===== src/rtl/ps2_pkg.sv =====
// Shared PS/2 constants, key-event layout and receiver state encoding.
package ps2_pkg;

  localparam logic [7:0] PS2_PREFIX_EXT = 8'hE0;
  localparam logic [7:0] PS2_PREFIX_BRK = 8'hF0;
  localparam int unsigned KEY_EVENT_W   = 10;

  // Queued key event: rel at bit 9, ext at bit 8, scan code below.
  typedef struct packed {
    logic       rel;
    logic       ext;
    logic [7:0] code;
  } key_event_t;

  typedef enum logic [1:0] {StIdle, StData, StParity, StStop} rx_state_e;

endpackage


===== src/rtl/ps2_key_buffer_if.sv =====
// CPU-side bus of the key buffer: read strobe, head entry and status.
interface ps2_key_buffer_if #(
  parameter int unsigned DEPTH = 16
) ();
  import ps2_pkg::*;

  localparam int unsigned CW = $clog2(DEPTH) + 1;

  logic                   raw_mode;
  logic                   rd;
  logic                   ovf_clr;
  logic [KEY_EVENT_W-1:0] rd_data;
  logic                   empty;
  logic [CW-1:0]          count;
  logic                   irq;
  logic                   overflow;

  modport master (
    output raw_mode, rd, ovf_clr,
    input  rd_data, empty, count, irq, overflow
  );

  modport slave (
    input  raw_mode, rd, ovf_clr,
    output rd_data, empty, count, irq, overflow
  );
endinterface


===== src/rtl/ps2_rx.sv =====
// PS/2 frame receiver: pin synchroniser, ps2_clk glitch filter, idle timeout
// and start/data/parity/stop framing.
module ps2_rx
  import ps2_pkg::*;
#(
  parameter int unsigned FILTER_LEN = 8,
  parameter int unsigned TIMEOUT    = 50000
) (
  input  logic       clk,
  input  logic       reset,
  input  logic       ps2_clk,
  input  logic       ps2_data,
  output logic [7:0] rx_byte,
  output logic       byte_valid,
  output logic       frame_err
);

  localparam int unsigned FW = $clog2(FILTER_LEN + 1);
  localparam int unsigned TW = $clog2(TIMEOUT + 1);

  logic [1:0]    clk_sync_q, data_sync_q;
  logic          filt_q;
  logic [FW-1:0] filt_cnt_q;
  logic [TW-1:0] tmo_q;
  rx_state_e     state_q;
  logic [2:0]    bit_cnt_q;
  logic [7:0]    shift_q;
  logic          parity_q;

  logic clk_s, data_s, edge_any, edge_fall, expired;

  assign clk_s     = clk_sync_q[1];
  assign data_s    = data_sync_q[1];
  // A level change is accepted on the FILTER_LEN-th consecutive differing sample.
  assign edge_any  = (clk_s != filt_q) && (filt_cnt_q == FW'(FILTER_LEN - 1));
  assign edge_fall = edge_any && filt_q;
  assign expired   = (tmo_q == TW'(TIMEOUT - 1)) && !edge_any;

  // Two-flop synchronisers for both pins; idle level is high.
  always_ff @(posedge clk) begin
    if (reset) begin
      clk_sync_q  <= 2'b11;
      data_sync_q <= 2'b11;
    end else begin
      clk_sync_q  <= {clk_sync_q[0], ps2_clk};
      data_sync_q <= {data_sync_q[0], ps2_data};
    end
  end

  // ps2_clk filter and edge-to-edge timeout counter.
  always_ff @(posedge clk) begin
    if (reset) begin
      filt_q     <= 1'b1;
      filt_cnt_q <= '0;
      tmo_q      <= '0;
    end else begin
      if (clk_s == filt_q) begin
        filt_cnt_q <= '0;
      end else if (edge_any) begin
        filt_q     <= clk_s;
        filt_cnt_q <= '0;
      end else begin
        filt_cnt_q <= filt_cnt_q + 1'b1;
      end
      if (edge_any) begin
        tmo_q <= '0;
      end else if (tmo_q != TW'(TIMEOUT - 1)) begin
        tmo_q <= tmo_q + 1'b1;
      end
    end
  end

  // Frame FSM, sampling data on filtered falling edges; outputs registered.
  always_ff @(posedge clk) begin
    if (reset) begin
      state_q    <= StIdle;
      bit_cnt_q  <= '0;
      shift_q    <= '0;
      parity_q   <= 1'b0;
      rx_byte    <= '0;
      byte_valid <= 1'b0;
      frame_err  <= 1'b0;
    end else begin
      byte_valid <= 1'b0;
      frame_err  <= 1'b0;
      if (expired && state_q != StIdle) begin
        state_q <= StIdle;
      end else if (edge_fall) begin
        unique case (state_q)
          StIdle: begin
            if (!data_s) begin
              state_q   <= StData;
              bit_cnt_q <= '0;
            end
          end
          StData: begin
            shift_q   <= {data_s, shift_q[7:1]};
            bit_cnt_q <= bit_cnt_q + 1'b1;
            if (bit_cnt_q == 3'd7) state_q <= StParity;
          end
          StParity: begin
            parity_q <= data_s;
            state_q  <= StStop;
          end
          StStop: begin
            state_q <= StIdle;
            if (data_s && (^{shift_q, parity_q})) begin
              rx_byte    <= shift_q;
              byte_valid <= 1'b1;
            end else begin
              frame_err <= 1'b1;
            end
          end
          default: state_q <= StIdle;
        endcase
      end
    end
  end

endmodule


===== src/rtl/ps2_key_buffer.sv =====
// PS/2 key-event buffer: prefix decoder feeding a first-word-fall-through FIFO.
module ps2_key_buffer
  import ps2_pkg::*;
#(
  parameter int unsigned DEPTH      = 16,
  parameter int unsigned FILTER_LEN = 8,
  parameter int unsigned TIMEOUT    = 50000
) (
  input  logic                    clk,
  input  logic                    reset,
  input  logic                    ps2_clk,
  input  logic                    ps2_data,
  ps2_key_buffer_if.slave         bus
);

  localparam int unsigned PW = $clog2(DEPTH);
  localparam int unsigned CW = PW + 1;

  logic [7:0] rx_byte;
  logic       byte_valid;
  logic       unused_frame_err;

  ps2_rx #(
    .FILTER_LEN (FILTER_LEN),
    .TIMEOUT    (TIMEOUT)
  ) u_rx (
    .clk        (clk),
    .reset      (reset),
    .ps2_clk    (ps2_clk),
    .ps2_data   (ps2_data),
    .rx_byte    (rx_byte),
    .byte_valid (byte_valid),
    .frame_err  (unused_frame_err)
  );

  logic       ext_q, rel_q, raw_q, push_q;
  key_event_t push_data_q;

  // Prefix decoder; a raw_mode change drops any pending prefix.
  always_ff @(posedge clk) begin
    if (reset) begin
      ext_q       <= 1'b0;
      rel_q       <= 1'b0;
      raw_q       <= 1'b0;
      push_q      <= 1'b0;
      push_data_q <= '0;
    end else begin
      push_q <= 1'b0;
      raw_q  <= bus.raw_mode;
      if (byte_valid) begin
        if (bus.raw_mode) begin
          push_q      <= 1'b1;
          push_data_q <= '{rel: 1'b0, ext: 1'b0, code: rx_byte};
        end else if (rx_byte == PS2_PREFIX_EXT) begin
          ext_q <= 1'b1;
        end else if (rx_byte == PS2_PREFIX_BRK) begin
          rel_q <= 1'b1;
        end else begin
          push_q      <= 1'b1;
          push_data_q <= '{rel: rel_q, ext: ext_q, code: rx_byte};
          ext_q       <= 1'b0;
          rel_q       <= 1'b0;
        end
      end
      if (bus.raw_mode != raw_q) begin
        ext_q <= 1'b0;
        rel_q <= 1'b0;
      end
    end
  end

  key_event_t    mem [DEPTH];
  logic [PW-1:0] wr_ptr_q, rd_ptr_q;
  logic [CW-1:0] count_q;
  logic          ovf_q;
  logic          is_empty, is_full, pop, accept, drop;

  assign is_empty = (count_q == '0);
  assign is_full  = (count_q == CW'(DEPTH));
  assign pop      = bus.rd && !is_empty;
  // Pop frees the head slot this cycle, so a push on full with pop is accepted.
  assign accept   = push_q && (!is_full || pop);
  assign drop     = push_q && is_full && !pop;

  // FIFO storage, pointers, occupancy and sticky overflow.
  always_ff @(posedge clk) begin
    if (reset) begin
      wr_ptr_q <= '0;
      rd_ptr_q <= '0;
      count_q  <= '0;
      ovf_q    <= 1'b0;
    end else begin
      if (accept) begin
        mem[wr_ptr_q] <= push_data_q;
        wr_ptr_q      <= wr_ptr_q + 1'b1;
      end
      if (pop) rd_ptr_q <= rd_ptr_q + 1'b1;
      if (accept && !pop) begin
        count_q <= count_q + 1'b1;
      end else if (!accept && pop) begin
        count_q <= count_q - 1'b1;
      end
      if (drop) begin
        ovf_q <= 1'b1;
      end else if (bus.ovf_clr) begin
        ovf_q <= 1'b0;
      end
    end
  end

  // Head entry falls through; forced to zero when empty.
  always_comb begin
    bus.rd_data  = is_empty ? '0 : mem[rd_ptr_q];
    bus.empty    = is_empty;
    bus.irq      = !is_empty;
    bus.count    = count_q;
    bus.overflow = ovf_q;
  end

endmodule


===== src/flat_wrapper.sv =====
// flat-port wrapper written by rule: the top's interface ports become plain ports
module ps2_key_buffer_flat import ps2_pkg::*;
#(
  parameter int unsigned DEPTH      = 16,
  parameter int unsigned FILTER_LEN = 8,
  parameter int unsigned TIMEOUT    = 50000
)
  (clk, reset, ps2_clk, ps2_data, bus_raw_mode, bus_rd, bus_ovf_clr, bus_rd_data, bus_empty, bus_count, bus_irq, bus_overflow);
  ps2_key_buffer_if #(.DEPTH(DEPTH)) bus_i ();
  input  logic clk;
  input  logic reset;
  input  logic ps2_clk;
  input  logic ps2_data;
  input wire logic [$bits(bus_i.raw_mode)-1:0] bus_raw_mode;
  input wire logic [$bits(bus_i.rd)-1:0] bus_rd;
  input wire logic [$bits(bus_i.ovf_clr)-1:0] bus_ovf_clr;
  output wire logic [$bits(bus_i.rd_data)-1:0] bus_rd_data;
  output wire logic [$bits(bus_i.empty)-1:0] bus_empty;
  output wire logic [$bits(bus_i.count)-1:0] bus_count;
  output wire logic [$bits(bus_i.irq)-1:0] bus_irq;
  output wire logic [$bits(bus_i.overflow)-1:0] bus_overflow;
  assign bus_i.raw_mode = bus_raw_mode;
  assign bus_i.rd = bus_rd;
  assign bus_i.ovf_clr = bus_ovf_clr;
  assign bus_rd_data = bus_i.rd_data;
  assign bus_empty = bus_i.empty;
  assign bus_count = bus_i.count;
  assign bus_irq = bus_i.irq;
  assign bus_overflow = bus_i.overflow;
  ps2_key_buffer #(.DEPTH(DEPTH), .FILTER_LEN(FILTER_LEN), .TIMEOUT(TIMEOUT)) u_core (.clk(clk), .reset(reset), .ps2_clk(ps2_clk), .ps2_data(ps2_data), .bus(bus_i));
endmodule

===== config.mk =====
export PLATFORM = ihp-sg13g2
export DESIGN_NAME = ps2_key_buffer_flat
export DESIGN_NICKNAME = d
export VERILOG_FILES = /design/src/rtl/ps2_pkg.sv /design/src/rtl/ps2_key_buffer_if.sv /design/src/rtl/ps2_rx.sv /design/src/rtl/ps2_key_buffer.sv /design/src/flat_wrapper.sv
export SDC_FILE = /design/constraint.sdc
export NUM_CORES = 1
export LEC_CHECK = 0
export CAP_MARGIN = 40
export CELL_PAD_IN_SITES_DETAIL_PLACEMENT = 0
export CELL_PAD_IN_SITES_GLOBAL_PLACEMENT = 1
export CORE_ASPECT_RATIO = 1.5
export CORE_MARGIN = 17
export CORE_UTILIZATION = 50
export DETAILED_ROUTE_END_ITERATION = 7
export DONT_BUFFER_PORTS = 1
export GPL_TIMING_DRIVEN = 0
export PLACE_DENSITY_LB_ADDON = 0.12
export SETUP_SLACK_MARGIN = 0.5
export SLEW_MARGIN = 20
export SYNTH_ARGS = -nofsm -noshare
export SYNTH_HDL_FRONTEND = slang
export SYNTH_SLANG_ARGS = --single-unit

===== constraint.sdc =====
create_clock -name clk -period 1.5 [get_ports clk]
set_input_delay 0.3 -clock clk [delete_from_list [all_inputs] [get_ports clk]]
set_output_delay 0.3 -clock clk [all_outputs]
set_load 0.1 [all_outputs]

===== ihp-sg13g2_excerpts/config.mk =====
# Excerpt of ihp-sg13g2/config.mk
# A value set with ?= is a default, which the design's own settings replace.
export DONT_USE_CELLS += \
sg13g2_lgcp_1 \
sg13g2_sighold \
sg13g2_slgcp_1 \
sg13g2_dfrbp_2
export IO_PLACER_V ?= Metal2
export IO_PLACER_H ?= Metal3
export MIN_ROUTING_LAYER    ?= Metal2
export MAX_ROUTING_LAYER    ?= Metal5

===== ihp-sg13g2_excerpts/tech.lef =====
# Excerpt of ihp-sg13g2/lef/sg13g2_tech.lef
LAYER Metal1
  TYPE ROUTING ;
  DIRECTION HORIZONTAL ;
  PITCH 0.42 ;
  WIDTH 0.16 ;
END Metal1
LAYER Metal2
  TYPE ROUTING ;
  DIRECTION VERTICAL ;
  PITCH 0.48 ;
  WIDTH 0.20 ;
END Metal2
LAYER Metal3
  TYPE ROUTING ;
  DIRECTION HORIZONTAL ;
  PITCH 0.42 ;
  WIDTH 0.20 ;
END Metal3
LAYER Metal4
  TYPE ROUTING ;
  DIRECTION VERTICAL ;
  PITCH 0.48 ;
  WIDTH 0.20 ;
END Metal4
LAYER Metal5
  TYPE ROUTING ;
  DIRECTION HORIZONTAL ;
  PITCH 0.42 ;
  WIDTH 0.20 ;
END Metal5
# Excerpt of ihp-sg13g2/lef/sg13g2_stdcell.lef
SITE CoreSite
  CLASS CORE ;
  SIZE 0.48 BY 3.78 ;
END CoreSite

===== ihp-sg13g2_excerpts/setRC.tcl =====
# Excerpt of ihp-sg13g2/setRC.tcl
# kohm/um and pF/um, for estimates until the routed wires are extracted.
set_layer_rc -layer Metal2 -resistance 2.53519E-03 -capacitance 1.69121E-04
set_layer_rc -layer Metal3 -resistance 1.54329E-03 -capacitance 1.82832E-04
set_layer_rc -layer Metal4 -resistance 6.31424E-04 -capacitance 1.66454E-04
set_layer_rc -layer Metal5 -resistance 6.84051E-04 -capacitance 8.57431E-05
set_wire_rc -signal -resistance 2.07259E-03 -capacitance 1.73072E-04
set_wire_rc -clock -resistance 2.48603E-03 -capacitance 1.44812E-04

===== ihp-sg13g2_excerpts/cells.lib =====
/* An excerpt, not the whole library; the values are those that the flow read. Cells: for some kinds
   of gate, the type with the most total area after synthesis of the first run. It also covers part
   of the worst setup path after synthesis of the first run. Some of that path's arcs have their
   delay table, with only the index points near the path's slews and loads. Where several tables fit
   an arc's edges, the slowest sets its delay; tables that set no delay on this path are left out.
   The other tables are samples, cut to their first index points. Other cells, attributes and tables
   are omitted. */
/* ihp-sg13g2/lib/sg13g2_stdcell_typ_1p20V_25C.lib */
library (sg13g2_stdcell_typ_1p20V_25C) {
  delay_model : table_lookup;
  capacitive_load_unit (1,pf);
  leakage_power_unit : "1pW";
  time_unit : "1ns";
  voltage_unit : "1V";
  nom_temperature : 25;
  nom_voltage : 1.2;
  operating_conditions (sg13g2_stdcell_typ_1p20V_25C) {
    process : 1;
    temperature : 25;
    voltage : 1.2;
  }
  power_lut_template (POWER_7x7ds1) {
    variable_1 : input_transition_time;
    variable_2 : total_output_net_capacitance;
  }
  lu_table_template (TIMING_DELAY_7x7ds1) {
    variable_1 : input_net_transition;
    variable_2 : total_output_net_capacitance;
  }
  power_lut_template (passive_POWER_7x1ds1) {
    variable_1 : input_transition_time;
  }
  cell (sg13g2_a21oi_1) {
    area : 9.072;
    pin (Y) {
      direction : "output";
      function : "!((A1*A2)+B1)";
      timing () {
        related_pin : "B1";
        timing_sense : negative_unate;
        timing_type : combinational;
        when : "(A1 * !A2)";
        cell_rise (TIMING_DELAY_7x7ds1) {
          index_1 ("0.3294, 0.6408, 1.263");
          index_2 ("0.0648, 0.108");
          values ( \
            "0.56081, 0.811394", \
            "0.695059, 0.958079", \
            "0.900786, 1.2082" \
          );
        }
      }
    }
    pin (A1) {
      direction : "input";
      capacitance : 0.00301392;
    }
    pin (A2) {
      direction : "input";
      capacitance : 0.00304949;
    }
    pin (B1) {
      direction : "input";
      capacitance : 0.00287829;
    }
  }
  cell (sg13g2_buf_8) {
    area : 23.5872;
    cell_leakage_power : 692.69;
    pin (X) {
      direction : "output";
      function : "A";
      timing () {
        related_pin : "A";
        timing_sense : positive_unate;
        timing_type : combinational;
        cell_rise (TIMING_DELAY_7x7ds1) {
          index_1 ("0.174, 0.3294, 0.6408");
          index_2 ("0.001, 0.1872, 0.312");
          values ( \
            "0.118276, 0.194256, 0.23788", \
            "0.153844, 0.234287, 0.277558", \
            "0.202884, 0.292883, 0.335451" \
          );
        }
      }
    }
    pin (A) {
      direction : "input";
      capacitance : 0.00856578;
    }
  }
  cell (sg13g2_dfrbpq_1) {
    area : 48.9888;
    cell_leakage_power : 510.516;
    pin (Q) {
      direction : "output";
      function : "IQ";
    }
    pin (CLK) {
      direction : "input";
      capacitance : 0.00276968;
      internal_power () {
        rise_power (passive_POWER_7x1ds1) {
          index_1 ("0.0186, 0.0966");
          values ( \
            "0.0110468, 0.0106605" \
          );
        }
      }
    }
    pin (D) {
      direction : "input";
      capacitance : 0.00141962;
    }
    pin (RESET_B) {
      direction : "input";
      capacitance : 0.00508666;
    }
    ff (IQ,IQN) {
      clear : "RESET_B'";
      clocked_on : "CLK";
      next_state : "D";
    }
  }
  cell (sg13g2_mux2_1) {
    area : 18.144;
    cell_leakage_power : 246.339;
    pin (X) {
      direction : "output";
      function : "(!S*A0)+(S*A1)";
      internal_power () {
        related_pin : "S";
        rise_power (POWER_7x7ds1) {
          index_1 ("0.0186, 0.0966, 0.174");
          index_2 ("0.001, 0.0234");
          values ( \
            "0.00907677, 0.00945737", \
            "0.00898543, 0.00934673", \
            "0.00895423, 0.00924473" \
          );
        }
      }
    }
    pin (A0) {
      direction : "input";
      capacitance : 0.00278055;
    }
    pin (A1) {
      direction : "input";
      capacitance : 0.00288461;
    }
    pin (S) {
      direction : "input";
      capacitance : 0.00505031;
    }
  }
  cell (sg13g2_nand2_1) {
    area : 7.2576;
    cell_leakage_power : 81.2456;
    pin (Y) {
      direction : "output";
      function : "!(A*B)";
    }
    pin (A) {
      direction : "input";
      capacitance : 0.00288593;
    }
    pin (B) {
      direction : "input";
      capacitance : 0.00297812;
    }
  }
  cell (sg13g2_nor2_1) {
    area : 7.2576;
    pin (Y) {
      direction : "output";
      function : "!(A+B)";
      timing () {
        related_pin : "B";
        timing_sense : negative_unate;
        timing_type : combinational;
        cell_fall (TIMING_DELAY_7x7ds1) {
          index_1 ("0.0186, 0.0966");
          index_2 ("0.001, 0.0234");
          values ( \
            "0.0219387, 0.0737406", \
            "0.0431965, 0.119781" \
          );
        }
      }
    }
    pin (A) {
      direction : "input";
      capacitance : 0.00304068;
    }
    pin (B) {
      direction : "input";
      capacitance : 0.00291906;
    }
  }
  cell (sg13g2_or4_1) {
    area : 14.5152;
    pin (X) {
      direction : "output";
      function : "(A+B+C+D)";
      timing () {
        related_pin : "A";
        timing_sense : positive_unate;
        timing_type : combinational;
        cell_rise (TIMING_DELAY_7x7ds1) {
          index_1 ("0.0186, 0.0966");
          index_2 ("0.001, 0.0234");
          values ( \
            "0.06755, 0.137191", \
            "0.11063, 0.180118" \
          );
        }
      }
    }
    pin (A) {
      direction : "input";
      capacitance : 0.00258785;
    }
    pin (B) {
      direction : "input";
      capacitance : 0.00249715;
    }
    pin (C) {
      direction : "input";
      capacitance : 0.00246439;
    }
    pin (D) {
      direction : "input";
      capacitance : 0.00238229;
    }
  }
}

Word level (Yosys, flattened, before mapping)
Memories as Yosys holds them, arrays and structs flattened. A register that Yosys moved wholly into a read port is not among the register bits.
Index checks and enable logic that the tools add are counted.
Widths: inputs -> output; s select.
Cells by class
  add/sub/neg operators: 7
  multiply operators: 0
  div/mod/pow operators: 0
  magnitude comparators: 0
  eq/ne operators: 18
  shifts and indexed selects: 0
  multiplexer cells: 25
  bitwise logic cells: 7
  reduce and logical (&&, ||, !) cells: 39
Operators with widths (number)
  $mux 10: 4
  $reduce_and 3->1: 6
  $add 16x1->16 const B: 1
  $eq 16x16->1 const B: 1
  $eq 8x8->1 const B: 2
  $ne 16x16->1 const B: 1
  $add 4x1->4 const B: 3
  $mux 1: 12
  $logic_and 1x1->1: 11
  $mux 5: 2
  $reduce_xor 9->1: 1
  $mux 4: 2
  $ne 2x2->1 const B: 4
  $pmux 2 s4: 1
  $reduce_and 4->1: 2
  $reduce_bool 2->1: 4
  $reduce_or 2->1: 4
  $not 1->1: 7
  $pmux 3 s2: 1
  $add 5x1->5 const B: 1
  $eq 5x5->1 const B: 1
  $logic_not 1->1: 5
  $logic_not 5->1: 1
  $sub 5x1->5 const B: 1
  other kinds (15): 18
Storage, ports and cells
  register bits: 76
  latch bits: 0
  bits in writable memories: 160
  bits in read-only memories: 0
  input bits: 7
  word-level logic and storage cells: 119
  memories kept: 1
Memory list
  u_core.mem: words 16, width 10, rd ports 1, clocked after memory_dff 1, write ports 1, line ps2_key_buffer.sv:72  | key_event_t mem [DEPTH];

Longest topological paths before layout
Gate-level depths: netlist of the first run.
  depth in word-level cells: 9
  mapped depth: 8

By module
From an unflattened synthesis of the first run, not the netlist that was laid out.
Second synthesis, totals
  cells, all modules: 914
  area total of the unflattened synthesis: 20981.7 um^2
Modules (own cells, without submodules)
  ps2_key_buffer: times used 1, cells an instance 676, area each 16638.0 um^2, seq. area each 9405.8 um^2
  ps2_rx: times used 1, cells an instance 238, area each 4343.7 um^2, seq. area each 2400.5 um^2

Least setup slack after synthesis of the first run
OpenSTA, ideal clock, no wires.
  path kind: reg2out
  start: register u_core.count_q[0], in the netlist u_core.bus.count[0]
  end: output bus_rd_data[0]
  arrival time: 2.027 ns
  required time: 1.200 ns
  path slack: -0.827 ns
  stages on the path, launching flop included: 7
  buffers on the path: 3
  cell sequence: dfrbpq_1 buf_8 or4_1 buf_4 nor2_1 buf_1 a21oi_1
Between the ends
  word-level cells in the longest chain between the ends: 2
RTL lines
  start: declaration: line ps2_key_buffer.sv:74  | logic [CW-1:0] count_q;
  start signal: assignment: line ps2_key_buffer.sv:99  | count_q <= count_q + 1'b1;
  start signal: assignment: line ps2_key_buffer.sv:101  | count_q <= count_q - 1'b1;
  $logic_not 5->1: line ps2_key_buffer.sv:78  | assign is_empty = (count_q == '0);
  net bus_empty: line flat_wrapper.sv:18  | output wire logic [$bits(bus_i.empty)-1:0] bus_empty;
  $mux 10: line ps2_key_buffer.sv:113  | bus.rd_data = is_empty ? '0 : mem[rd_ptr_q];
  end: declaration: line flat_wrapper.sv:17  | output wire logic [$bits(bus_i.rd_data)-1:0] bus_rd_data;
The timed path passes the listed nets, and every way through them passes these cells.

Worst setup path in the final report of the first run
  start: register u_core.count_q[0], in the netlist u_core.bus.count[0]
  end: output bus_rd_data[5]
The elaborated chain is that of the path after synthesis.

Use of the excerpt's cells after synthesis of the first run
Cells by type
  dfrbpq_1: number 240, area 11757.3 um^2
  mux2_1: number 173, area 3138.9 um^2
  buf_8: number 21, area 495.3 um^2
  nand2_1: number 57, area 413.7 um^2
  a21oi_1: number 41, area 372.0 um^2
  nor2_1: number 45, area 326.6 um^2
  or4_1: number 3, area 43.5 um^2
  types not in the excerpt (27): number 298, area 4126.9 um^2
  all cells: number 878, area 20674.3 um^2

Worst setup path after synthesis of the first run, arc by arc
OpenSTA, ideal clock, no wires.
Start of the path
  path kind: reg2out
  clock arrival at the launching flip-flop: 0.0000 ns
Arcs
  dfrbpq_1: arc CLK->Q, edges rise->rise, input transition 0.0000 ns, fanout 2, output load 0.1087 pF, arc delay 0.4492 ns, arrival at the output 0.4492 ns
  buf_8: arc A->X, edges rise->rise, input transition 0.4451 ns, fanout 7, output load 0.0223 pF, arc delay 0.1817 ns, arrival at the output 0.6308 ns
  or4_1: arc A->X, edges rise->rise, input transition 0.0434 ns, fanout 1, output load 0.0039 pF, arc delay 0.0901 ns, arrival at the output 0.7210 ns
  buf_4: arc A->X, edges rise->rise, input transition 0.0428 ns, fanout 5, output load 0.0182 pF, arc delay 0.0979 ns, arrival at the output 0.8189 ns
  nor2_1: arc B->Y, edges rise->fall, input transition 0.0364 ns, fanout 3, output load 0.0079 pF, arc delay 0.0444 ns, arrival at the output 0.8633 ns
  buf_1: arc A->X, edges fall->fall, input transition 0.1080 ns, fanout 10, output load 0.1253 pF, arc delay 0.3723 ns, arrival at the output 1.2356 ns
  a21oi_1: arc B1->Y, edges fall->rise, input transition 0.3863 ns, fanout 1, output load 0.1000 pF, arc delay 0.7914 ns, arrival at the output 2.0269 ns
End of the path
  arrival time: 2.0269 ns
  required time: 1.2000 ns
  path slack: -0.8269 ns

==> results.txt, run 1 <==
The shortest clock period the worst path allows after layout is 1.95 ns. Setup repair after global routing could not meet its margin everywhere. The die extent in y is 283 um.

The setup path with the least slack is of type flip-flop to primary output. The net switching power of the design is 0.00199 W. The max-fanout violation count came out at 0. The cell total after placement is 1,164.

The clock arrives with 0.00718 ns of skew. The worst hold path begins at ps2_clk. Timing would allow up to 512 MHz.

The critical path goes through buf_8, or4_1, buf_8, nor2_2, buf_8, buf_16, buf_16, a21oi_2. The tree is rooted in a buf_8. For this run, the detailed router's first-pass iteration total came to 4.

In this run the critical register-to-register path is launched from u_core.bus.count[0]$_SDFFE_PP0P_. Of the cells placed in the final design, the portion with a size suffix greater than 1 is 0.184. The proportion of power drawn by the clock network came out at 0.380. The wire length of the first global-routing pass came out at 58,700 um. The detailed placement HPWL came out at 28,700 um.

The area added between synthesis and finish came out at 30.2%. The proportion of synthesized chip area in sequential cells is 0.569. The H-tree depth is 3. The post-detailed-route wirelength per cell is 31.1 um. The clock slew at the register clock pins of the worst setup and hold paths is 0.03 ns.

The total global routing overflow came out at 0. The final layout contains routed wiring with a total length of 40,000 um. The count of placed standard cells in the final layout, fillers left out came out at 1,286. The full die area came out at 56,600 um2. The tightest min-delay check is of the primary input to flip-flop type.

The transition time at the pin with the least slew margin is 0.487 ns. The reported max-cap violation count is 0. STA classifies the critical path startpoint as a flip-flop. The number of placement rows came out at 65. Counting the buffers created by CTS gives 39. By instance count, the cell type seen most on the critical path is buf_8. The number of nets with antenna violations after detailed routing came out at 0. The yosys synthesis warning count came out at 1. The hold slack came out at 0.109 ns. The leakage component of the power is 1080 nW.

The post-route clock period utilization is 1.30. The power per cell area came out at 529 nW/um2. The final routed DRC violation total is 0.

Along the worst path, the maximum fanout reaches 7. The total of buffers placed on input and output ports is 0. The pin count of the biggest net entering global routing is 9.

For this run, the share of the core covered by cells in the final layout is 0.662. The worst max-slew margin expressed relative to the limit is 0.806. The endpoint required time on the critical path is 1.20 ns. Of the total power, the share spent switching nets is 0.140.

The count of endpoints failing setup in the final report came out at 176. The endpoint of the lowest-slack register-to-register path is u_core.mem[13][0]$_DFFE_PP_. The routed layout has 7,361 vias. For this configuration, the core starts out at a cell density of 0.508. The synthesized area divided by synthesized cell count came out at 23.5 um2. The cell area that synthesis handed to floorplanning was 20,700 um2. For hold timing, the worst endpoint is u_core.u_rx.clk_sync_q[0]$_SDFF_PP1_.

The depth of the worst hold-timing path came out at 1. The worst setup slack before clock tree synthesis is -0.697 ns. The data arrival at the endpoint of the critical path came out at 1.65 ns. The number of DRC markers after the initial detailed-route iteration came out at 362. The number of global-route vias before repair came out at 7,624. The final antenna diode count is 0. The depth of the worst register-to-register path is 15. The well tap count is 0. The total core area is 40,700 um2. The worst setup margin is -0.454 ns. The largest stage delay on the critical path is 0.38 ns. The initial antenna violation count was 0. For this design, the sink count on the clock tree is 240. STA classifies the critical path endpoint as a primary output.

The flop-to-flop setup slack came out at -0.31 ns. The run finished, with violations left. The final-report hold violation count is 0. The number of instances in the synthesized netlist came out at 878. The maximum count of clock buffers along a single path is 3. Using the TritonRoute via totals, the vias-per-cell ratio works out to 5.72.

The later-pin clock latency in the skew report came out at 0.30 ns. After synthesis, the netlist uses 34 different library cells. The global routing usage summed across all routing layers is 0.0939. 25 I/O pins were placed. Of the total power, combinational logic draws 0.010. The final-report max-slew violation count is 0. After synthesis the netlist holds a flip-flop and latch count of 240. The most frequently used flop master after synthesis is dfrbpq_1. The share of total power dissipated in sequential elements is 0.610. TritonCTS built the clock tree. The cell-internal power is 0.0122 W. The final reports fail on setup timing. The final estimated routing congestion in global placement came out at 0.470. The worst IR drop on VDD is 0.00638 V. For this design, the slowest cell found on the critical path is a21oi_2. The floorplan die width is 200 um. The net count of the finished layout is 1,293. The total power is 0.0142 W.
[state kept, by name, indices dropped and copies added, names as in the netlist, 3 cells and up, named ones only]
name / flops
u_core.u_rx.filt_cnt_q: 4
u_core.u_rx.tmo_q: 16
u_core.u_rx.rx_byte: 8
u_core.rd_ptr_q: 4
u_core.u_rx.shift_q: 8
u_core.wr_ptr_q: 4
u_core.push_data_q: 10
u_core.u_rx.bit_cnt_q: 3
u_core.bus.count: 5
u_core.mem: 160
[kinds of logic (layout without fill, tap and decap cells)]
logic type,count (synthesis),count (layout),share of synthesized area
buffers and inverters,93,262,0.0502
multiplexers,215,215,0.227
XOR/XNOR,34,34,0.0239
other,1,240,0.000351
AO/OA/AOI/OAI,75,75,0.0352
flip-flops,240,240,0.569
AND/OR/NAND/NOR,220,220,0.0943
[worst max-delay path, delay by kind of cell, from the launching register on]
family	cells	cell delay, ns
buffers and inverters	5	0.49
and+or+nand+nor	2	0.15
DFF	1	0.34
AOI/OAI and AO/OA	1	0.38
[cell usage in the layout (no fill, tap or decap), types with 22 or more instances in the layout]
cell type | Yosys | routed
a21oi_1 | 41 | 30
a22oi_1 | 22 | 22
buf_1 | 44 | 90
buf_16 | 0 | 60
buf_2 | 12 | 29
buf_8 | 21 | 63
dfrbpq_1 | 240 | 214
dfrbpq_2 | 0 | 26
mux2_1 | 173 | 173
mux4_1 | 40 | 40
nand2_1 | 57 | 40
nor2_1 | 45 | 40
nor2b_1 | 30 | 26
tiehi | 1 | 240
[layer usage]
layer | part of all wire | track usage | vias to the layer above | routed length, um
Metal1 | - | - | 3914 | -
Metal2 | 0.57 | 0.250 | 3301 | 22800
Metal3 | 0.39 | 0.133 | 146 | 15400
Metal4 | 0.045 | 0.00405 | 0 | 1820
Metal5 | 0 | 0 | - | 0
[cells in the mapped netlist (all sizes together), types with 3 or more instances]
master / n / area, um2
dfrbpq: 240 / 11800
nor2b: 30 / 272
and2: 14 / 127
nor3: 8 / 87.1
xnor2: 16 / 232
or4: 3 / 43.5
nand4: 11 / 120
mux4: 40 / 1520
mux2: 175 / 3180
o21ai: 10 / 90.7
nor2: 49 / 370
nand3b: 4 / 50.8
buf: 80 / 967
or2: 14 / 127
a22oi: 22 / 239
nor4: 6 / 98.0
nand2: 57 / 414
nand2b: 6 / 54.4
nand3: 13 / 118
xor2: 18 / 261
inv: 13 / 70.8
a21oi: 41 / 372
[power by group through the flow]
stage	logic [W]	registers (W)	clock network, W
detailed placement	0.000119	0.00875	0
floorplan	0.0000985	0.00875	0
global placement	0.000114	0.00875	0
global route	0.000165	0.00868	0.00567
finish	0.000143	0.00868	0.00541
CTS	0.000120	0.00868	0.00545
[how the worst max path moves through the flow]
| stage | from | endpoint | slack, ns | cells past startpoint |
|---|---|---|---|---|
| after floorplan | u_core.bus.count[1]$_SDFFE_PP0P_ | bus_rd_data[0] | 0.02 | 6 |
| after global placement | flip-flop | bus_rd_data[5] | -0.38 | 5 |
| after detailed placement | flip-flop | bus_rd_data[2] | -0.70 | 6 |
| after CTS | u_core.bus.count[0]$_SDFFE_PP0P_ | bus_rd_data[5] | -0.52 | 8 |
| after global routing | u_core.bus.count[0]$_SDFFE_PP0P_ | bus_rd_data[5] | -0.58 | 8 |
| final | u_core.bus.count[0]$_SDFFE_PP0P_ | bus_rd_data[5] | -0.45 | 8 |
[metrics by stage]
stage	TNS [ns]	instance area [um2]
2_1_floorplan	0	22600
3_3_place_gp	-3.04	22600
3_5_place_dp	-54.49	22900
4_1_cts	-47.35	26300
5_1_grt	-62.44	26900
6_report	-43.77	26900
[area by class of cell]
cell class	count	area, um2
multi-input cells	544	8060
repair buffers	128	2420
flip-flops and latches	240	11800
tie cells	240	1740
clock buffers	41	1660
inverters	13	99.8
fillers	1808	13800
plain buffers	80	1140
[timing repair]
item / in CTS / in global routing
hold buffers: 0 / 0
gates resized for setup: 143 / 52
pin swaps: 20 / 28
gates cloned: 0 / 0
setup buffers: 49 / 32
setup endpoints to repair: 242 / 251
No activity file was read; power rests on OpenSTA's default activity.
==> run 2, diff against run 1 <==
--- a/config.mk
+++ b/config.mk
@@ -16,6 +16,7 @@
 export GPL_TIMING_DRIVEN = 0
 export PLACE_DENSITY_LB_ADDON = 0.12
 export SETUP_SLACK_MARGIN = 0.5
+export SKIP_LAST_GASP = 1
 export SLEW_MARGIN = 20
 export SYNTH_ARGS = -nofsm -noshare
 export SYNTH_HDL_FRONTEND = slang
==> run 2 against run 1 <==
The flow still finishes with violations (setup timing). Highest routed layer unchanged. Largest power group unchanged. Sequential share of layout area down 0.61 points. Total power is essentially flat. Critical path type unchanged. Sequential power about the same.
==> results.txt, run 2 (synthesis results as in run 1) <==
The pin count of the biggest net entering global routing came out at 9 (unchanged). The well tap count is 0 (unchanged). The initial antenna violation count is 0 (unchanged). The post-cts hold buffer count is 0 (unchanged). The cell chosen for the clock root is buf_8. The global routing usage summed across all routing layers came out at 0.0937 (-0.000171). The data arrival at the endpoint of the critical path is 1.69 ns (+0.04 ns). The worst hold path belongs to the class primary input to flip-flop. The clock slew at the register clock pins of the worst setup and hold paths came out at 0.03 ns (about the same). The max-fanout violation count was 0 (unchanged). The endpoint required time on the critical path was 1.20 ns (about the same). The multi-input combinational cell area was 8180 um2 (+1.5%). The final reports fail on setup timing. The fmax is 503 MHz (-1.7%).

The category of the critical setup timing path is flip-flop to primary output. The number of ports placed on the die boundary came out at 25 (unchanged). The number of flip-flops under the largest register name came out at 160 (unchanged).

The via count normalized by instance count is 5.76 (+0.63%). The fill cell total of the finished layout came out at 1,772 (-2.0%). The worst setup path is captured at a primary output.

The power per cell area is 522 nW/um2 (-1.3%). The die extent in y is 283 um (unchanged). The number of nets with antenna violations after detailed routing came out at 0 (unchanged). The cell-internal power came to 0.0122 W (about the same). The final-report max-slew violation count was 0 (unchanged). The initial standard-cell utilization of the core came out at 0.508 (unchanged). The number of vias in the routed layout is 7,517 (+2.1%). The sequential fraction of design power was 0.610 (about the same). The relative contribution of combinational cells to total power came out at 0.010 (about the same).

The detailed placement HPWL came out at 28,700 um (unchanged). The flip-flop and latch area came to 11,800 um2 (about the same). The transition time at the pin with the least slew margin came to 0.488 ns (+0.000695 ns). The run finished, with violations left. The total power came out at 0.0142 W (about the same).

The leakage component of the power was 1070 nW (-1.2%). The final antenna diode count came out at 0 (unchanged). The total global routing overflow is 0 (unchanged).

The switching share of power is 0.140 (about the same). The number of global-route vias before repair is 7,649 (+0.33%). The library cells used most frequently in the layout, excluding fill and tap cells, are tiehi (240), dfrbpq_1 (217), mux2_1 (173). The worst IR drop on VDD came out at 0.00647 V (+1.4%). The worst setup slack before clock tree synthesis came out at -0.697 ns (unchanged).

The count of endpoints failing setup in the final report is 176 (unchanged). The H-tree depth is 3 (unchanged). The total number of nets in the final design came out at 1,312 (+1.5%).

The CTS sink count is 240 (unchanged). The largest registers in the layout are u_core.mem (160), u_core.u_rx.tmo_q (16), u_core.push_data_q (10). The most frequent cell on the critical path is buf_8. The reported max-cap violation count is 0 (unchanged). Compared with the post-synthesis result, the final layout area differs by 32.0%.

The post-route clock period utilization came to 1.32 (+0.0219). The number of iterations in the first detailed-routing pass was 4 (unchanged). The full die area came out at 56,600 um2 (unchanged). The net switching power of the design is 0.00199 W (about the same). The later-pin clock latency in the skew report is 0.29 ns (about the same).

The maximum count of clock buffers along a single path came out at 3 (unchanged). The number of placement rows is 65 (unchanged). The final clock skew is 0.00780 ns (+0.000621 ns). For this design, the slowest cell found on the critical path is a21oi_2.

The largest fanout on the critical path is 2 (-5). The final routed DRC violation total is 0 (unchanged). The final estimated routing congestion in global placement is 0.470 (unchanged).

The library cell used most frequently in the layout, excluding fill and tap cells, is tiehi. The post-detailed-route wirelength per cell is 31.2 um (+0.38%). The critical path goes through buf_8, or4_1, buf_8, nor2_2, buf_1, buf_1, buf_2, buf_8, a21oi_2.

The floorplan die width is 200 um (unchanged). The total core area came out at 40,700 um2 (unchanged). The largest stage delay on the critical path is 0.37 ns (about the same). The shortest clock period the worst path allows after layout is 1.99 ns (+0.0329 ns). The number of DRC markers after the initial detailed-route iteration is 319 (-12%).

The TritonCTS buffer count came out at 39 (unchanged). Setup repair after global routing could not meet its margin everywhere. The total of buffers placed on input and output ports came to 0 (unchanged). The wire length of the first global-routing pass is 58,600 um (-0.17%). The final-report hold violation count is 0 (unchanged). The most flop-heavy register is u_core.mem. TritonCTS built the clock tree.

The share of cells above drive strength 1 was 0.208 (+0.0241). The final wirelength was 40,800 um (+1.9%). The worst max-slew margin expressed relative to the limit came out at 0.806 (about the same).

The proportion of power drawn by the clock network came out at 0.380 (about the same). The worst setup margin came out at -0.487 ns (-0.0329 ns). The worst setup path is launched from a flip-flop.
## run 2: layout make-up
type	count	share of cell area
flip-flops and latches	240	0.432
multi-input cells	544	0.300
tie cells	240	0.0638
repair buffers	147	0.0978
clock buffers	41	0.0610
inverters	13	0.00366
plain buffers	80	0.0419
## run 2: worst paths after layout
kind	startpoint	endpoint	slack (ns)	cells after the start
setup reg to reg	u_core.bus.count[0]$_SDFFE_PP0P_	u_core.mem[13][4]$_DFFE_PP_	-0.33	15
hold reg to reg	u_core.u_rx.data_sync_q[0]$_SDFF_PP1_	u_core.u_rx.data_sync_q[1]$_SDFF_PP1_	0.29	1
setup / recovery	u_core.bus.count[0]$_SDFFE_PP0P_	bus_rd_data[9]	-0.49	9
hold / removal	ps2_clk	u_core.u_rx.clk_sync_q[0]$_SDFF_PP1_	0.11	1
## run 2: per-layer routing
metal / wire (um) / share of wire / track usage / up-vias
Metal1: - / - / - / 3956
Metal2: 24200 / 0.59 / 0.250 / 3409
Metal3: 15400 / 0.38 / 0.132 / 152
Metal4: 1170 / 0.029 / 0.00420 / 0
Metal5: 0 / 0 / 0 / -
## run 2: stage by stage
stage	TNS (ns)	hold WS [ns]	cells	area [um2]	utilization
after global routing	-62.15	0.0786	1305	27300	0.671
after detailed placement	-54.49	0.278	1164	22900	0.564
final	-44.21	0.111	1305	27300	0.671
after global placement	-3.04	0.272	1117	22600	0.555
after CTS	-47.71	0.0872	1254	26200	0.645
after floorplan	0	0.259	1117	22600	-
## run 2: power by group through the flow
stage | registers (W) | logic (W) | clock network [W]
floorplan | 0.00875 | 0.0000985 | 0
global placement | 0.00875 | 0.000114 | 0
detailed placement | 0.00875 | 0.000119 | 0
CTS | 0.00868 | 0.000119 | 0.00545
global route | 0.00868 | 0.000168 | 0.00567
finish | 0.00868 | 0.000146 | 0.00541
## run 2: critical path: cells and delay by family (launching register included)
family	cells	cell delay [ns]
buffers and inverters	6	0.53
AOI/OAI and AO/OA	1	0.37
DFF	1	0.34
and+or+nand+nor	2	0.15
## run 2: repair_timing
item	CTS	global route
pin swaps	17	48
resized for setup	135	96
endpoints found under the hold margin	0	0
setup buffers	49	51
endpoints found under the setup margin	242	251
==> run 3, diff against run 2 <==
--- a/config.mk
+++ b/config.mk
@@ -10,14 +10,14 @@
 export CELL_PAD_IN_SITES_GLOBAL_PLACEMENT = 1
 export CORE_ASPECT_RATIO = 1.5
 export CORE_MARGIN = 17
-export CORE_UTILIZATION = 50
+export CORE_UTILIZATION = 45
 export DETAILED_ROUTE_END_ITERATION = 7
 export DONT_BUFFER_PORTS = 1
 export GPL_TIMING_DRIVEN = 0
+export HOLD_SLACK_MARGIN = 0.03
 export PLACE_DENSITY_LB_ADDON = 0.12
 export SETUP_SLACK_MARGIN = 0.5
 export SKIP_LAST_GASP = 1
-export SLEW_MARGIN = 20
 export SYNTH_ARGS = -nofsm -noshare
 export SYNTH_HDL_FRONTEND = slang
 export SYNTH_SLANG_ARGS = --single-unit
==> run 3 against run 2 <==
The flow still finishes with violations (setup timing). Clock skew up 0.0017 ns. Sequential share of layout area grew 0.23 points. Total power is 0.37% higher. First-iteration DRC count is 1.6% higher. Core utilization decreased by 6.6 points. Register-to-register slack worse by 0.06 ns. Hold slack better by 0.0036 ns. Clock power is 0.7% higher. Critical path depth decreased by 1. Sequential power about the same. Critical path type unchanged.
==> results.txt, run 3 (synthesis results as in run 1) <==
The flow ran to the end, but the final reports show violations. The checks that failed: setup timing. The fmax came out at 506 MHz (+0.47%). Broken down by cell family, the worst path's largest delay share belongs to buffers and inverters. The sequential fraction of design power is 0.607 (-0.003). The relative contribution of combinational cells to total power came out at 0.011 (about the same). The worst setup margin came out at -0.477 ns (+0.00929 ns). The wire length of the first global-routing pass came to 59,000 um (+0.63%).

The number of ports placed on the die boundary is 25 (unchanged). The final wirelength is 41,200 um (+1.0%). The worst IR drop on VDD came out at 0.00910 V (+41%). The number of vias in the routed layout was 7,275 (-3.2%).

The CTS sink count was 240 (unchanged). Leaving out fill and tap cells, the most frequent cell in the layout is tiehi. The data arrival at the endpoint of the critical path is 1.68 ns (about the same). The H-tree depth is 3 (unchanged). The library cells used most frequently in the layout, excluding fill and tap cells, are tiehi (240), dfrbpq_1 (219), mux2_1 (173). The leakage component of the power came to 1320 nW (+24%).

The clock slew at the register clock pins of the worst setup and hold paths came out at 0.03 ns (about the same). The largest fanout on the critical path is 2 (unchanged). The transition time at the pin with the least slew margin came out at 0.483 ns (-0.00442 ns). The largest registers in the layout are u_core.mem (160), u_core.u_rx.tmo_q (16), u_core.push_data_q (10).

The largest stage delay on the critical path came out at 0.39 ns (+0.02 ns). The CTS tree is done. The power per cell area is 526 nW/um2 (+0.94%).

The total of buffers placed on input and output ports is 0 (unchanged). The final-report hold violation count came to 0 (unchanged). The worst max-slew margin expressed relative to the limit came to 0.807 (+0.00176). The final routed DRC violation total came out at 0 (unchanged). The number of placement rows is 68 (+4.6%). In this run the most used layer during global routing was Metal2. The final-report max-slew violation count came out at 0 (unchanged). The share of cells above drive strength 1 is 0.204 (-0.00394).

The depth of the worst hold-timing path was 1 (unchanged). The die extent in y is 297 um (+4.8%). The total core area was 44,900 um2 (+10%).

The most flop-heavy register is u_core.mem. The floorplan die width was 209 um (+4.5%). The later-pin clock latency in the skew report came out at 0.29 ns (about the same). By instance count, the cell type seen most on the critical path is buf_8.

The global routing usage summed across all routing layers is 0.0863 (-0.00738). The number of global-route vias before repair came out at 7,423 (-3.0%). The total number of nets in the final design came out at 1,298 (-1.1%). The final antenna diode count is 0 (unchanged).

The via count normalized by instance count was 5.64 (-2.2%). The setup total negative slack is -48.51 ns (-4.29 ns). The total global routing overflow came out at 0 (unchanged). Clock tree synthesis selected as its root buffer the cell buf_8. The nature of the critical path endpoint is a primary output.

The area growth from synthesis to layout is 31.3%. The number of flip-flops under the largest register name is 160 (unchanged). The post-detailed-route wirelength per cell came to 31.9 um (+2.1%).

The number of DRC markers after the initial detailed-route iteration is 324 (+1.6%). The net switching power of the design is 0.00204 W (+2.4%). The Metal3 routing resource usage after global routing came out at 0.124 (-0.00801). The area after detailed placement is 22,900 um2 (unchanged). Traced cell by cell, the critical path runs through buf_8, or4_1, buf_8, nor2_2, buf_8, buf_16, buf_1, a21oi_2.

The number of nets with antenna violations after detailed routing is 0 (unchanged). The proportion of power drawn by the clock network is 0.382 (+0.002). The core occupancy in the finished layout is 0.604 (-0.0665). The worst hold path begins at ps2_data. The detailed placement HPWL came out at 29,800 um (+3.7%). The reported max-cap violation count is 0 (unchanged). The maximum count of clock buffers along a single path is 3 (unchanged). The post-route clock period utilization came out at 1.32 (-0.00620).

The endpoint required time on the critical path is 1.20 ns (about the same). The initial standard-cell utilization of the core was 0.460 (-0.0478). The worst setup path is of the flip-flop to primary output kind.

The Metal4 usage in global routing came to 0.00333 (-0.000875). The total power is 0.0143 W (+0.37%). The worst setup slack before clock tree synthesis is -0.679 ns (+0.0180 ns).

The worst hold path belongs to the class primary input to flip-flop. The cell-internal power came out at 0.0122 W (about the same). The worst register-to-register path ends at u_core.mem[10][3]$_DFFE_PP_. The final design instance area without fill came out at 27,100 um2 (-0.56%). The kind of start point of the critical path is a flip-flop. The flop-to-flop setup slack is -0.39 ns (-0.06 ns). The max-fanout violation count is 0 (unchanged). The well tap count came to 0 (unchanged).

The number of buffers and inverters on the critical path was 5 (-1). The switching share of power came out at 0.143 (+0.00280). The Metal2 track utilization from global routing is 0.231 (-0.0195).

The final clock skew came out at 0.00947 ns (+0.00167 ns). The launch instance of the worst register-to-register path is u_core.bus.count[0]$_SDFFE_PP0P_. Setup repair after global routing could not meet its margin everywhere. The full die area was 62,000 um2 (+9.5%). The TritonCTS buffer count came out at 39 (unchanged). The final estimated routing congestion in global placement was 0.481 (+2.1%). The slowest stage of the critical path is the a21oi_2 cell.

The depth of the worst register-to-register path was 15 (unchanged). The count of endpoints failing setup in the final report is 174 (-1.1%). The shortest clock period the worst path allows after layout is 1.98 ns (-0.00929 ns).

The number of iterations in the first detailed-routing pass came out at 4 (unchanged). The initial antenna violation count came out at 0 (unchanged). The worst hold path terminates at u_core.u_rx.data_sync_q[0]$_SDFF_PP1_. The pin count of the biggest net entering global routing came out at 9 (unchanged).
==> run 3: cell types whose count changed in the layout (fill, tap and decap cells not counted), moves of 3 or more <==
cell,before,now
buf_8,69,59
buf_2,33,25
buf_4,8,12
nand2_1,29,26
nand2_2,28,31
==> run 3: worst max-delay path by stage <==
stage / start / endpoint / slack, ns / cells after the start
2_1_floorplan: u_core.bus.count[1]$_SDFFE_PP0P_ / bus_rd_data[0] / 0.02 / 6
3_3_place_gp: flip-flop / bus_rd_data[5] / -0.40 / 5
3_5_place_dp: flip-flop / bus_rd_data[2] / -0.68 / 6
4_1_cts: u_core.bus.count[0]$_SDFFE_PP0P_ / bus_rd_data[5] / -0.52 / 8
5_1_grt: u_core.bus.count[0]$_SDFFE_PP0P_ / bus_rd_data[5] / -0.56 / 8
6_report: u_core.bus.count[0]$_SDFFE_PP0P_ / bus_rd_data[0] / -0.48 / 8
==> run 3: worst reg2reg max path, stage by stage, from the launching register on <==
cell and delay (ns):
dfrbpq_2 0.31, buf_8 0.14, or4_1 0.22, buf_8 0.09, buf_1 0.08, buf_8 0.08
nor2_2 0.10, buf_2 0.11, buf_1 0.07, buf_2 0.08, nor4_2 0.03, buf_4 0.10
nand2_2 0.05, buf_8 0.08, buf_16 0.08, mux2_1 0.16
==> run 3: layout make-up <==
cell class                 instances  area, um2
timing repair buffer             133       2490
multi-input combinational        544       8200
buffer                            80       1140
tie                              240       1740
fill                            2167      17800
inverter                          13       99.8
clock buffer                      41       1660
sequential                       240      11800
==> run 3: repair_timing <==
action | in CTS | in global routing
setup endpoints to repair | 241 | 246
gates cloned | 0 | 0
pin swaps | 13 | 48
gates resized for setup | 111 | 106
hold buffers | 0 | 0
setup buffers | 27 | 59
==> run 3: metrics by stage <==
stage,std cells,hold WS [ns]
floorplan,1117,0.259
detailed placement,1164,0.276
global route,1291,0.0795
CTS,1232,0.0903
global placement,1117,0.276
finish,1291,0.115
==> run 3: power groups by stage <==
| stage | registers, W | logic, W | clock network, W |
|---|---|---|---|
| after floorplan | 0.00875 | 0.0000985 | 0 |
| after global placement | 0.00875 | 0.000115 | 0 |
| after detailed placement | 0.00875 | 0.000120 | 0 |
| after CTS | 0.00868 | 0.000121 | 0.00549 |
| after global routing | 0.00867 | 0.000177 | 0.00572 |
| final | 0.00868 | 0.000154 | 0.00545 |
==> run 3: per-layer routing <==
metal	wire length, um	share of wire	up-vias
Metal1	-	-	3928
Metal2	23700	0.57	3271
Metal3	16300	0.40	76
Metal4	1200	0.029	0
Metal5	0	0	-
